## src/rtl/clock_pkg.sv

```systemverilog
// Shared BCD types and helpers for the clock/alarm datapath counters.
package clock_pkg;

  typedef logic [3:0] bcd_t;

  localparam bcd_t HOUR_MAX_TENS             = 4'd2;
  localparam bcd_t HOUR_MAX_ONES_AT_MAX_TENS = 4'd3;

  typedef enum logic [1:0] {IDLE, DELAY, REPEAT} key_state_e;

  typedef struct packed {
    bcd_t tens;
    bcd_t ones;
  } hour_t;

  typedef struct packed {
    logic pm;
    bcd_t tens;
    bcd_t ones;
  } disp_t;

  function automatic logic is_last_hour(hour_t h);
    return (h.tens == HOUR_MAX_TENS) && (h.ones == HOUR_MAX_ONES_AT_MAX_TENS);
  endfunction

  function automatic hour_t bcd_inc_hour(hour_t h);
    hour_t r;
    r = h;
    if (is_last_hour(h)) begin
      r = '0;
    end else if (h.ones == 4'd9) begin
      r.tens = h.tens + 4'd1;
      r.ones = 4'd0;
    end else begin
      r.ones = h.ones + 4'd1;
    end
    return r;
  endfunction

  // 00 shows as 12 AM, 12 as 12 PM, 13-23 fold down to 01-11 PM.
  function automatic disp_t to_12h(hour_t h, logic mode_12h);
    logic [4:0] bin;
    logic [4:0] r;
    disp_t      d;
    bin    = 5'(h.tens) * 5'd10 + 5'(h.ones);
    r      = bin;
    d.pm   = 1'b0;
    d.tens = h.tens;
    d.ones = h.ones;
    if (mode_12h) begin
      d.pm = (bin >= 5'd12);
      if (bin == 5'd0) begin
        r = 5'd12;
      end else if (bin > 5'd12) begin
        r = bin - 5'd12;
      end
      d.tens = (r >= 5'd10) ? 4'd1 : 4'd0;
      d.ones = (r >= 5'd10) ? 4'(r - 5'd10) : 4'(r);
    end
    return d;
  endfunction

endpackage

```

## src/rtl/key_repeat.sv

```systemverilog
// Key synchroniser with press detection and hold-to-auto-repeat; emits single-cycle inc pulses.
module key_repeat
  import clock_pkg::*;
#(
  parameter int unsigned REPEAT_DELAY  = 500,
  parameter int unsigned REPEAT_PERIOD = 200,
  parameter int unsigned SYNC_STAGES   = 2
) (
  input  logic clk_i,
  input  logic rst_i,
  input  logic en_i,
  input  logic key_n_i,
  output logic inc_pulse_o
);

  localparam int unsigned MaxCount = (REPEAT_DELAY > REPEAT_PERIOD) ? REPEAT_DELAY : REPEAT_PERIOD;
  localparam int unsigned TimerW   = $clog2(MaxCount + 1);
  localparam logic [TimerW-1:0] DelayLast  = TimerW'(REPEAT_DELAY - 1);
  localparam logic [TimerW-1:0] PeriodLast = TimerW'(REPEAT_PERIOD - 1);

  logic [SYNC_STAGES-1:0] sync_q;
  logic                   pressed, pressed_q, press_edge;
  key_state_e             state_q, state_d;
  logic [TimerW-1:0]      timer_q, timer_d, timer_inc;

  assign pressed    = ~sync_q[SYNC_STAGES-1];
  assign press_edge = pressed & ~pressed_q;
  assign timer_inc  = (timer_q == '1) ? timer_q : timer_q + 1'b1;

  always_comb begin
    state_d     = state_q;
    timer_d     = timer_q;
    inc_pulse_o = 1'b0;
    if (!en_i) begin
      state_d = IDLE;
      timer_d = '0;
    end else begin
      unique case (state_q)
        IDLE: begin
          if (press_edge) begin
            inc_pulse_o = 1'b1;
            state_d     = DELAY;
            timer_d     = '0;
          end
        end
        DELAY: begin
          if (!pressed) begin
            state_d = IDLE;
            timer_d = '0;
          end else if (timer_q == DelayLast) begin
            inc_pulse_o = 1'b1;
            state_d     = REPEAT;
            timer_d     = '0;
          end else begin
            timer_d = timer_inc;
          end
        end
        REPEAT: begin
          if (!pressed) begin
            state_d = IDLE;
            timer_d = '0;
          end else if (timer_q == PeriodLast) begin
            inc_pulse_o = 1'b1;
            timer_d     = '0;
          end else begin
            timer_d = timer_inc;
          end
        end
        default: begin
          state_d = IDLE;
          timer_d = '0;
        end
      endcase
    end
  end

  // Synchroniser idles at 1 (released) so reset never looks like a press.
  always_ff @(posedge clk_i or posedge rst_i) begin
    if (rst_i) begin
      sync_q    <= '1;
      pressed_q <= 1'b0;
      state_q   <= IDLE;
      timer_q   <= '0;
    end else begin
      sync_q    <= SYNC_STAGES'({sync_q, key_n_i});
      pressed_q <= pressed;
      state_q   <= state_d;
      timer_q   <= timer_d;
    end
  end

endmodule

```

## src/rtl/hour_counter_24.sv

```systemverilog
// BCD 00-23 hour counter with carry-edge run mode, key set mode and registered 12/24 h display.
module hour_counter_24
  import clock_pkg::*;
#(
  parameter int unsigned REPEAT_DELAY  = 500,
  parameter int unsigned REPEAT_PERIOD = 200,
  parameter int unsigned SYNC_STAGES   = 2
) (
  input  logic       CLK,
  input  logic       RST,
  input  logic       EN_work,
  input  logic       EN_set,
  input  logic       hour_CIN,
  input  logic       key_inc,
  input  logic       mode_12h,
  output logic [3:0] hour_ones,
  output logic [3:0] hour_tens,
  output logic [3:0] disp_ones,
  output logic [3:0] disp_tens,
  output logic       pm,
  output logic       day_COUT
);

  logic  set_mode, run_mode, cin_q, cin_rise, key_pulse, run_inc, inc;
  logic  day_q, day_d;
  hour_t hour_q, hour_d;
  disp_t disp_q, disp_d;

  assign set_mode = ~EN_set;
  assign run_mode = ~EN_work & EN_set;
  assign cin_rise = hour_CIN & ~cin_q;
  assign run_inc  = run_mode & cin_rise;
  assign inc      = set_mode ? key_pulse : run_inc;

  key_repeat #(
    .REPEAT_DELAY (REPEAT_DELAY),
    .REPEAT_PERIOD(REPEAT_PERIOD),
    .SYNC_STAGES  (SYNC_STAGES)
  ) u_key_repeat (
    .clk_i      (CLK),
    .rst_i      (RST),
    .en_i       (set_mode),
    .key_n_i    (key_inc),
    .inc_pulse_o(key_pulse)
  );

  always_comb begin
    hour_d = inc ? bcd_inc_hour(hour_q) : hour_q;
    day_d  = run_inc & is_last_hour(hour_q);
    disp_d = to_12h(hour_q, mode_12h);
  end

  // cin_q resets high so a carry already asserted at reset release is not an edge.
  always_ff @(posedge CLK or posedge RST) begin
    if (RST) begin
      hour_q <= '0;
      disp_q <= '0;
      day_q  <= 1'b0;
      cin_q  <= 1'b1;
    end else begin
      hour_q <= hour_d;
      disp_q <= disp_d;
      day_q  <= day_d;
      cin_q  <= hour_CIN;
    end
  end

  assign hour_ones = hour_q.ones;
  assign hour_tens = hour_q.tens;
  assign disp_ones = disp_q.ones;
  assign disp_tens = disp_q.tens;
  assign pm        = disp_q.pm;
  assign day_COUT  = day_q;

endmodule

```

## config.mk

```make
export PLATFORM = ihp-sg13g2
export DESIGN_NAME = hour_counter_24
export DESIGN_NICKNAME = d
export VERILOG_FILES = /design/src/rtl/clock_pkg.sv /design/src/rtl/key_repeat.sv /design/src/rtl/hour_counter_24.sv
export SDC_FILE = /design/constraint.sdc
export NUM_CORES = 1
export LEC_CHECK = 0
export BUFFER_PORTS_ARGS = -buffer_cell sg13g2_buf_1
export CAP_MARGIN = 10
export CORE_MARGIN = 17
export CORE_UTILIZATION = 40
export CTS_BUF_LIST = sg13g2_buf_2 sg13g2_buf_4 sg13g2_buf_8
export DETAILED_ROUTE_END_ITERATION = 16
export GPL_TIMING_DRIVEN = 0
export MAX_ROUTING_LAYER = Metal4
export SYNTH_ARGS = -nofsm -noshare
export SYNTH_HDL_FRONTEND = slang
export SYNTH_HIERARCHICAL = 1
export SYNTH_SLANG_ARGS = --single-unit
```

## constraint.sdc

```tcl
create_clock -name CLK -period 1.4 [get_ports CLK]
set_input_delay 0.42 -clock CLK [delete_from_list [all_inputs] [get_ports CLK]]
set_output_delay 0.42 -clock CLK [all_outputs]
set_load 0.01 [all_outputs]
```

### Word-level counts from Yosys, hierarchy flattened

Cells that the tools add are included.

| storage, ports and cells | value |
|---|---|
| register bits after elaboration | 33 |
| output and inout port bits | 18 |
| input port bits | 7 |

| cells by class | value |
|---|---|
| $lt $le $gt $ge | 3 |
| muxes and demuxes | 30 |
| $mul | 1 |
| equal/unequal tests | 11 |
| reductions and logical operators | 6 |
| $add $sub $neg | 6 |
| bitwise logic cells | 9 |

Operators with widths:

| kind | number |
|---|---|
| 9-bit two-way mux | 8 |
| 9-bit case mux with 3 select lines | 1 |
| 9-bit equality test (second input constant) | 2 |
| 5-bit two-way mux | 3 |
| 4-bit two-way mux | 3 |
| 5-bit by 4-bit >= comparator with 1-bit output (second input constant) | 2 |
| 2-bit two-way mux | 5 |
| 9-bit by 1-bit adder with 9-bit output (second input constant) | 1 |
| 9-bit by 8-bit equality test with 1-bit output (second input constant) | 1 |
| 4-bit by 1-bit adder with 4-bit output (second input constant) | 2 |
| 4-bit by 2-bit equality test with 1-bit output (second input constant) | 2 |
| 8-bit two-way mux | 1 |
| 1-bit two-way mux | 7 |
| 3-bit by 2-bit != test with 1-bit output (second input constant) | 2 |
| 2-bit case mux with 3 select lines | 1 |
| 5-bit by 4-bit adder with 5-bit output | 1 |
| 1-bit bitwise AND | 5 |
| 5-bit by 4-bit > comparator with 1-bit output (second input constant) | 1 |
| 5-bit zero test | 1 |
| 5-bit by 4-bit subtractor with 5-bit output (second input constant) | 1 |
| 4-bit equality test (second input constant) | 1 |
| 4-bit by 3-bit multiplier with 4-bit output (second input constant) | 1 |
| 4-bit by 2-bit != test with 1-bit output (second input constant) | 1 |
| 1-bit inverter | 4 |
| 9 further kinds | 9 |

### Logic depth before layout (Yosys ltp)

Gate-level depths: netlist of the first run.

| depth | value |
|---|---|
| depth after elaboration | 9 |
| depth in mapped cells | 11 |
| mapped depth without buffers | 11 |

### Modules after synthesis

The synthesis of the first run kept the hierarchy.

Modules (own cells, without submodules):

| module | times used | cells each | area an instance (sq um) | sequential area each (sq um) |
|---|---|---|---|---|
| hour_counter_24 | 1 | 154 | 2344.2 | 930.8 |
| key_repeat | 1 | 91 | 1402.5 | 685.8 |

### Worst setup path after synthesis of the first run

OpenSTA, ideal clock, no wires.

| timing path | value |
|---|---|
| kind | register to register |
| from | register hour_q, in the netlist hour_tens[2] |
| to | register disp_q, in the netlist disp_tens[0] |
| library setup time | 0.138 ns |
| period minus slack after synthesis | 1.471 ns |
| stages on the path, launching flop included | 9 |
| setup slack | -0.071 ns |
| data required time | 1.262 ns |
| data arrival time | 1.333 ns |
| path through | dfrbpq_1 > buf_16 > mux2_1 > nand2b_2 > nand3_1 > xnor2_1 > mux2_2 > a21o_1 > a221oi_1 |

RTL lines:

| item | RTL line | source |
|---|---|---|
| start, declared | hour_counter_24.sv:26 | `hour_t hour_q, hour_d;` |
| start signal, assigned | hour_counter_24.sv:61 | `hour_q <= hour_d;` |
| end signal, assigned | hour_counter_24.sv:62 | `disp_q <= disp_d;` |
| end, declared | hour_counter_24.sv:27 | `disp_t disp_q, disp_d;` |

==> results of run 1 <==
-- report_power, final --
group | total (mW) | switching (mW) | internal [mW]
registers | 1.57 | 0.0725 | 1.50
clock network | 0.489 | 0.239 | 0.250
logic | 1.39 | 0.707 | 0.681
-- timing repair --
item / CTS / global route
setup buffers: 27 / 17
pin swaps: 14 / 22
hold endpoints to repair: 0 / 0
endpoints found under the setup margin: 12 / 17
gates resized for setup: 27 / 14
-- per-layer routing --
layer	up-vias	track usage (%)	share of wire, %
Metal1	1054	-	-
Metal2	897	13.9	52
Metal3	37	9.50	46
Metal4	0	0.110	2.5
Metal5	-	-	0
-- area by class of cell --
cell class              count  area, µm²  area share [%]
multi-input cells         180       1910            41.5
clock inverters             7       38.1           0.829
repair buffers             81        646            14.0
plain buffers              10        118            2.57
flip-flops and latches     33       1640            35.7
inverters                  20        116            2.53
clock buffers               9        131            2.84
-- synth_stat cells --
cell type	instances	area, µm²
nor2_1	15	109
nand2b_2	1	14.5
a21o_1	4	50.8
o21ai_1	22	200
nand2_1	21	152
mux2_1	7	127
nor3_1	10	90.7
mux2_2	3	59.9
nor2b_1	7	63.5
or3_1	1	12.7
buf_16	1	45.4
and3_1	2	25.4
nand3b_1	3	38.1
a221oi_1	6	87.1
buf_4	3	43.5
inv_4	1	10.9
buf_8	1	23.6
nor4_1	2	21.8
dfrbpq_1	33	1620
nand2b_1	9	81.6
buf_1	2	14.5
a22oi_1	1	10.8
or2_1	1	9.07
nor4_2	1	21.8
and2_1	13	118
a21oi_1	19	172
xnor2_1	9	131
buf_2	5	45.4
inv_1	19	103
nand4_1	6	65.3
nand3_1	12	109
xor2_1	5	72.6
-- cells in the final DEF (no fill, tap or decap) --
cell type / count
a21o_1: 4
a21oi_1: 16
a21oi_2: 3
a221oi_1: 6
a22oi_1: 1
and2_1: 11
and2_2: 2
and3_1: 2
buf_1: 73
buf_2: 10
buf_4: 14
buf_8: 3
dfrbpq_1: 20
dfrbpq_2: 13
inv_1: 25
inv_2: 1
inv_4: 1
mux2_1: 7
mux2_2: 3
nand2_1: 18
nand2_2: 3
nand2b_1: 8
nand2b_2: 2
nand3_1: 12
nand3b_1: 3
nand4_1: 6
nor2_1: 14
nor2_2: 1
nor2b_1: 7
nor3_1: 8
nor3_2: 2
nor4_1: 1
nor4_2: 2
o21ai_1: 22
or2_1: 1
or3_1: 1
xnor2_1: 9
xor2_1: 5
-- sequential cells by signal, summed over array words and instances (netlist names) --
name	cells
u_key_repeat/timer_q	9
disp_ones	4
disp_tens	4
hour_ones	4
hour_tens	4
u_key_repeat/state_q	2
u_key_repeat/sync_q	2
cin_q	1
day_COUT	1
pm	1
u_key_repeat/pressed_q	1
-- logic make-up (layout without fill, tap and decap cells) --
family | after synthesis | count (layout)
simple gates | 104 | 104
compound gates | 52 | 52
flops | 33 | 33
buf+inv | 32 | 127
xor+xnor | 14 | 14
mux | 10 | 10
-- worst max-delay path by stage --
stage	startpoint	end	slack (ns)	cells past startpoint
after floorplan	hour_tens[2]	disp_tens[0]	0.006	8
after global placement	u_key_repeat/timer_q[8]	hour_tens[3]	-0.20	9
after detailed placement	hour_tens[2]	disp_ones[3]	-0.37	9
after CTS	hour_tens[2]	disp_ones[3]	-0.09	8
after global routing	hour_tens[2]	disp_ones[3]	-0.17	7
final	hour_ones[3]	disp_ones[1]	-0.06	8
-- per-stage QoR --
| step | utilization [%] | hold slack [ns] | cells | total power [mW] | setup slack (ns) |
|---|---|---|---|---|---|
| 2_1_floorplan | - | 0.184 | 245 | 2.42 | 0.00581 |
| 3_3_place_gp | 43.0 | 0.186 | 268 | 2.66 | -0.200 |
| 3_5_place_dp | 44.2 | 0.188 | 283 | 2.71 | -0.368 |
| 4_1_cts | 48.8 | 0.195 | 325 | 3.35 | -0.0875 |
| 5_1_grt | 50.4 | 0.202 | 340 | 3.64 | -0.167 |
| 6_report | 50.4 | 0.194 | 340 | 3.45 | -0.0566 |
==> results.toml, run 1 <==
[clock_tree]
htree_levels = 3
ctsRootBufferMaster = "buf_4"
numCtsBuffers = 9
cts_num_sinks = 33
postCtsHoldBufs = 0
worstSkewPairLatency_ns = 0.23
cts_tree = "built"
ctsLongestPathBuffers = 2
cts.clk_slew.worst_paths_ns = 0.04

[critical_path]
timing_worst_setup_path_type = "reg -> reg"
crit_path_top_delay_cell = "a221oi_1"
crit_path_max_fanout = 5
rr_endpoint = "disp_ones[1]"
cpPeakStageDelay_ns = 0.23
rrSetupSlack_ns = -0.06
worstSetupStartpointType = "flip-flop"
worst_path_dominant_cell_family = "compound AO/OA/AOI/OAI gates"
crit_required_ns = 1.51
worstSetupEndpointType = "flip-flop"
r2r_cells = 8
r2r-start = "hour_ones[3]"
worstPathCellList = "xnor2_1, mux2_1, a221oi_1, a21o_1, mux2_2, buf_2, nor3_2, or3_1"
critPathArrivalTime_ns = 1.56
worst-path-buf-inv = 1

[routing]
wl_metal2_um = 3640
ant_nets = 0
wl_metal3_um = 3200
routed_wirelength_um = 7020
drc = 0
drtIter0Drc = 149
dr.pass1.iters = 4
num_vias = 1988
viasPerCell = 5.85
metal4WireLength_um = 173
wl_per_cell_um = 20.6

[floorplan]
rows = 25
ios = 25
dieArea_um2 = 17100
initial_utilization_pct = 41.1
tap_cells = 0
die_h_um = 131
die_w_um = 131
core_um2 = 9120

[power_and_ir_drop]
peakVddDrop_v = 0.00515
p_leak_nw = 304
cellPowerDensity_nw_per_um2 = 750

[timing]
hold_violations = 0
worst_pin_slew_ns = 0.348
post-route-period-util_pct = 104
period_needed_ns = 1.46
relSlewSlack_pct = 86.1
report.final.slew_viol_count = 0
rsz0062_at_grt = "true"
fin_ws_ns = -0.0566
fin_skew_ns = 0.00568
setup_tns_ns = -0.163
max_clock_freq_mhz = 687
setup_viol = 4
drv_fanout = 0

[placed_design]
portBuffers = 23
place.gp.congestion = 0.618
post-dp-hpwl_um = 4830
dpl_cell_area_um2 = 4030

[grt]
antenna_found_initial = 0
grt-ovfl-total = 0
grt_pass1_vias = 1984
grt_pass1_wl_um = 11300
grtUsageTotal_pct = 8.02
grt_max_degree = 9

[synth]
yosys_register_bits = 33
synth-xor-area-share_pct = 5.42
synth_cell_types = 32
synth_compound_area_share_pct = 13.9
synth_comb_area_leader = "simple AND/OR/NAND/NOR gates"
syn_avg_cell_area_um2 = 15.3
yosysWarningCount = 4
synthCells = 245
yosys.area_share.simple_pct = 24.9
yosys-mux-area-fraction_pct = 4.99
netlist_area_um2 = 3750
syn_nets = 252
synth.yosys.seq_area_share_pct = 43.1

[finish]
nFillCells = 543
diodes = 0
synthToLayoutAreaGrowth_pct = 22.7
fin_nets = 342
layout-drive-gt1-share_pct = 17.6
fin_area_um2 = 4600

[hold_path]
hold_end = "u_key_repeat/sync_q[1]"
worstHoldStart = "u_key_repeat/sync_q[0]"
hold_path_class = "reg -> reg"
whs_path_depth = 0

[run]
maxCapViolCount = 0

[run_status]
outcome = "finished with violations"
violations = "setup timing"
(Power assumes the default switching activity.)
==> inputs of run 2 (changes only) <==
SYNTH_HIERARCHICAL = unset   (was 1)
==> run 2 against run 1 <==
Routed wire length is 8.6% higher. Via count is 2.1% higher. Synthesized cell count is 1.2% lower. Power is 24% higher. Sequential power is 7% higher. Global-route usage is 0.37 points higher. First-iteration DRC count is 23% lower. Area after synthesis is 1.3% lower. Highest routed layer unchanged. The run still ends with setup timing unresolved. Non-clock buffer count is 4 lower. Final cell count is 2.1% lower. Utilization is 2.5 points higher.
==> results.toml, run 2 <==
[power_and_ir_drop]
comb_power_share_pct = 49.5
seqPwrFrac_pct = 39.1
clkPwrFrac_pct = 11.4
p_total_mw = 4.29
peakVddDrop_v = 0.00584
cellPowerDensity_nw_per_um2 = 936
p_sw_share_pct = 33.0
p_sw_mw = 1.42
p_leak_nw = 276
p_int_mw = 2.87

[critical_path]
crit_top_cell = "buf_2"
crit_required_ns = 1.49
worst_path_dominant_cell_family = "compound AO/OA/AOI/OAI gates"
worstPathCellList = "buf_2, a21oi_2, or3_1, a22oi_1, buf_2, buf_8, or4_1, nand3_1, a221oi_1, o21ai_1"
cpPeakStageDelay_ns = 0.20
crit_path_max_fanout = 8
critPathArrivalTime_ns = 1.55
worstSetupStartpointType = "flip-flop"
r2r_cells = 10
rrSetupSlack_ns = -0.05
critPathLaunch = "hour_tens[1]"
r2r-start = "hour_tens[1]"
worst-path-buf-inv = 3
crit_path_top_delay_cell = "dfrbpq_2"
timing_worst_setup_path_type = "reg -> reg"
rr_endpoint = "disp_ones[1]"
worstSetupEndpointType = "flip-flop"

[synth]
netlist_area_um2 = 3700
synth_cell_types = 32
ys_dominant_reg_cell = "dfrbpq_1"
syn_nets = 249
synth_top_area_share_pct = 43.7
synth.yosys.seq_area_share_pct = 43.7
yosys_register_bits = 33
syn_avg_cell_area_um2 = 15.3
yosysWarningCount = 1
yosysMostFrequentCell = "dfrbpq_1"
synth_largest_area_cell = "dfrbpq_1"
yosys-top-cells-area = "dfrbpq_1, a21oi_1, o21ai_1, nor2_1, nand2_1"
synthTopCellsByCount = "dfrbpq_1, a21oi_1, o21ai_1"
synthCells = 242

[finish]
diodes = 0
max_flop_register = "u_key_repeat.timer_q"
synthToLayoutAreaGrowth_pct = 23.9
fin_area_um2 = 4580
final_common_cell = "buf_1"
largest_register_ffs = 9
fin_nets = 335
layout-drive-gt1-share_pct = 14.7
final_cells = 333
nFillCells = 512
layout_common_cells = "buf_1, inv_1, o21ai_1, dfrbpq_1, a21oi_1"

[run_status]
outcome = "finished with violations"
violations = "setup timing"

[routing]
drtIter0Drc = 115
viasPerCell = 6.09
dr.pass1.iters = 4
metal4WireLength_um = 338
ant_nets = 0
drc = 0
wl_metal3_um = 3350
wl_metal2_um = 3930
wl_per_cell_um = 22.9
routed_wirelength_um = 7620
num_vias = 2029

[run]
maxCapViolCount = 0

[grt]
grt_max_degree = 9
grtUsageTotal_pct = 8.39
grt-ovfl-total = 0
antenna_found_initial = 0
grt_pass1_wl_um = 11600
grt_pass1_vias = 1903

[clock_tree]
cts_tree = "built"
cts.clk_slew.worst_paths_ns = 0.04
htree_levels = 3
cts_num_sinks = 33
ctsLongestPathBuffers = 2
worstSkewPairLatency_ns = 0.22
numCtsBuffers = 9
ctsRootBufferMaster = "buf_4"

[timing]
hold_violations = 0
report.final.slew_viol_count = 0
drv_fanout = 0
fin_skew_ns = 0.00586
post-route-period-util_pct = 104
max_clock_freq_mhz = 689
fin_ws_ns = -0.0522
period_needed_ns = 1.45
setup_viol = 3
worst_pin_slew_ns = 0.433
setup_tns_ns = -0.103
relSlewSlack_pct = 82.7
rsz0062_at_grt = "true"

[floorplan]
dieArea_um2 = 16900
rows = 24
core_um2 = 8670
die_h_um = 130
tap_cells = 0
die_w_um = 130
initial_utilization_pct = 42.7
ios = 25

[placed_design]
place.gp.congestion = 0.582
preCtsSetupSlack_ns = -0.295
place_inst = 279
portBuffers = 23
dpl_cell_area_um2 = 3970
post-dp-hpwl_um = 5130

[hold_path]
worstHoldStart = "u_key_repeat.sync_q[0]"
hold_path_class = "reg -> reg"
whs_path_depth = 0
hold_end = "u_key_repeat.sync_q[1]"
[run 2: cell count changes after synthesis, moves of 3 or more]
cell,before,now
a21o_1,4,9
a21oi_1,19,23
and2_1,13,4
buf_8,1,4
inv_1,19,15
mux2_2,3,0
nand2_1,21,18
nor2_1,15,19
nor3_1,10,4
nor4_1,2,6
or4_1,0,4
[run 2: layout make-up]
| cell class | instances | area [µm²] | area share (%) |
|---|---|---|---|
| flip-flops and latches | 33 | 1640 | 35.7 |
| clock inverters | 7 | 38.1 | 0.831 |
| clock buffers | 9 | 131 | 2.85 |
| inverters | 16 | 92.5 | 2.02 |
| plain buffers | 11 | 151 | 3.29 |
| multi-input cells | 181 | 1870 | 40.8 |
| repair buffers | 76 | 664 | 14.5 |
[run 2: kinds of logic after synthesis]
kind of cell	after synthesis	share of synthesized area, %
multiplexers	6	2.94
buffers and inverters	28	6.87
AO/OA/AOI/OAI	63	17.4
flip-flops	33	43.7
AND/OR/NAND/NOR	101	24.8
XOR/XNOR	11	4.32
[run 2: worst max path at each step]
stage / end / depth (start not counted) / slack (ns)
CTS: disp_ones[3] / 10 / 0.00005
global route: disp_ones[1] / 9 / -0.14
floorplan: disp_ones[3] / 8 / 0.08
detailed placement: disp_ones[1] / 11 / -0.29
global placement: disp_ones[3] / 2 / -0.10
finish: disp_ones[1] / 10 / -0.05
[run 2: power by group through the flow]
| stage | sequential, mW | clock, mW | combinational, mW |
|---|---|---|---|
| after floorplan | 1.69 | 0 | 1.18 |
| after global placement | 1.67 | 0 | 1.55 |
| after detailed placement | 1.67 | 0 | 1.63 |
| after CTS | 1.67 | 0.500 | 1.94 |
| after global routing | 1.69 | 0.538 | 2.31 |
| final | 1.68 | 0.489 | 2.12 |
[run 2: metal layers]
| metal | track usage, % | vias to the layer above | part of all wire, % |
|---|---|---|---|
| Metal1 | - | 1047 | - |
| Metal4 | 0 | 0 | 4.4 |
| Metal2 | 15.4 | 917 | 52 |
| Metal3 | 9.42 | 65 | 44 |
| Metal5 | - | - | 0 |
[run 2: what timing repair did]
item | in CTS | in global routing
hold buffers | 0 | 0
resized for setup | 26 | 11
hold endpoints to repair | 0 | 0
setup buffers | 15 | 24
setup endpoints to repair | 6 | 13
pin swaps | 9 | 18
[run 2: metrics by stage]
stage / hold slack, ns / utilization (%)
finish: 0.198 / 52.9
global route: 0.203 / 52.9
CTS: 0.199 / 50.2
detailed placement: 0.189 / 45.8
global placement: 0.187 / 44.6
floorplan: 0.184 / -
==> inputs of run 3 (changes only) <==
GPL_TIMING_DRIVEN = unset   (was 0)
==> run 3 against run 2 <==
The flow now finishes without violations. Combinational power down 17%. Non-clock buffer count shrank 7. Power shrank 8.3%. Clock skew down 0.0018 ns. Critical path depth decreased by 1. Count of clock-buffer cells in the layout unchanged. Final area decreased by 4.4%. Largest cell class unchanged.
==> results.toml, run 3 (synthesis gave the netlist of run 2 again) <==
[grt]
grtUsageTotal_pct = 7.88
grt_pass1_wl_um = 10800
grt_max_degree = 9
grt-ovfl-total = 0
grt_pass1_vias = 1841
antenna_found_initial = 0

[critical_path]
r2r-start = "hour_tens[1]"
worstSetupEndpointType = "flip-flop"
rr_endpoint = "disp_ones[1]"
cpPeakStageDelay_ns = 0.23
critPathArrivalTime_ns = 1.46
crit_path_max_fanout = 6
worst-path-buf-inv = 2
r2r_cells = 9
timing_worst_setup_path_type = "reg -> reg"
crit_required_ns = 1.50
worstSetupStartpointType = "flip-flop"
rrSetupSlack_ns = 0.04
crit_path_top_delay_cell = "dfrbpq_2"
worst_path_dominant_cell_family = "simple AND/OR/NAND/NOR gates"
worstPathCellList = "buf_8, nand3b_1, and2_1, a22oi_1, buf_2, nand4_1, a21oi_1, nor2_1, o21ai_1"

[finish]
fin_util_pct = 50.5
nFillCells = 520
layout_common_cells = "buf_1, dfrbpq_1, inv_1, a21oi_1, o21ai_1"
fin_nets = 328
diodes = 0
synthToLayoutAreaGrowth_pct = 18.4
layout-drive-gt1-share_pct = 11.0
max_flop_register = "u_key_repeat.timer_q"
largest_register_ffs = 9
final_common_cell = "buf_1"

[routing]
drtIter0Drc = 125
routed_wirelength_um = 7000
wl_metal2_um = 3750
num_vias = 1959
metal4WireLength_um = 101
drc = 0
wl_metal3_um = 3150
ant_nets = 0
wl_per_cell_um = 21.5
viasPerCell = 6.01
dr.pass1.iters = 4

[placed_design]
preCtsSetupSlack_ns = -0.00848
place.gp.congestion = 0.581
portBuffers = 24
post-dp-hpwl_um = 5100

[power_and_ir_drop]
clkPwrFrac_pct = 12.6
peakVddDrop_v = 0.00670
seqPwrFrac_pct = 42.6
p_total_mw = 3.93
p_sw_mw = 1.31
p_sw_share_pct = 33.2
p_leak_nw = 286
cellPowerDensity_nw_per_um2 = 898
p_int_mw = 2.63
comb_power_share_pct = 44.9

[run_status]
outcome = "finished, final reports clean"

[timing]
worst_pin_slew_ns = 0.238
rsz0062_at_grt = "true"
drv_fanout = 0
setup_viol = 0
hold_ws_ns = 0.199
max_clock_freq_mhz = 733
setup_tns_ns = 0
relSlewSlack_pct = 90.5
period_needed_ns = 1.36
hold_violations = 0
fin_ws_ns = 0.0359
fin_skew_ns = 0.00409
report.final.slew_viol_count = 0
post-route-period-util_pct = 97.4

[clock_tree]
htree_levels = 3
ctsRootBufferMaster = "buf_4"
cts.clk_slew.worst_paths_ns = 0.04
numCtsBuffers = 9
cts_num_sinks = 33
worstSkewPairLatency_ns = 0.23
cts_tree = "built"
postCtsHoldBufs = 0
ctsLongestPathBuffers = 2

[floorplan]
dieArea_um2 = 16900
initial_utilization_pct = 42.7
die_h_um = 130
core_um2 = 8670
tap_cells = 0
rows = 24
ios = 25
die_w_um = 130

[hold_path]
whs_path_depth = 0
worstHoldStart = "u_key_repeat.sync_q[0]"
hold_end = "u_key_repeat.sync_q[1]"
hold_path_class = "reg -> reg"

[run]
maxCapViolCount = 0
-- run 3: cell types whose count changed in the layout (fill, tap and decap cells not counted), sizes merged --
cell,before,now
buf,96,89
-- run 3: worst max-delay path by stage --
stage	to	cells past startpoint	slack (ns)	startpoint
2_1_floorplan	disp_ones[3]	8	0.08	hour_tens[1]
3_3_place_gp	hour_tens[3]	7	0.01	u_key_repeat.timer_q[4]
3_5_place_dp	disp_ones[1]	8	-0.008	hour_tens[2]
4_1_cts	disp_ones[1]	9	0.007	hour_tens[1]
5_1_grt	disp_tens[0]	9	-0.1	hour_tens[1]
6_report	disp_ones[1]	9	0.04	hour_tens[1]
-- run 3: repair_timing --
item,CTS,global route
endpoints found under the setup margin,2,14
pin swaps,1,13
gates resized for setup,2,17
setup buffers,0,19
endpoints found under the hold margin,0,0
-- run 3: stage by stage --
stage / std cells / instance area [µm²]
CTS: 307 / 4170
floorplan: 242 / 3700
finish: 326 / 4380
global placement: 291 / 3980
global route: 326 / 4380
detailed placement: 291 / 3980
-- run 3: layout make-up --
cell class	count	area, µm²	area share [%]
clock buffers	9	131	2.98
multi-input cells	181	1870	42.6
repair buffers	80	628	14.3
clock inverters	7	38.1	0.870
inverters	16	88.9	2.03
flip-flops and latches	33	1630	37.2
-- run 3: power by group through the flow --
| stage | clock network, mW | logic, mW | registers [mW] |
|---|---|---|---|
| floorplan | 0 | 1.18 | 1.69 |
| global placement | 0 | 1.57 | 1.67 |
| detailed placement | 0 | 1.59 | 1.68 |
| CTS | 0.508 | 1.60 | 1.66 |
| global route | 0.555 | 1.96 | 1.69 |
| finish | 0.494 | 1.77 | 1.67 |
-- run 3: layer usage --
| metal | global-route usage, % | up-vias | share of wire, % |
|---|---|---|---|
| Metal5 | - | - | 0 |
| Metal4 | 0.0826 | 0 | 1.4 |
| Metal1 | - | 1032 | - |
| Metal3 | 9.16 | 32 | 45 |
| Metal2 | 14.0 | 895 | 54 |
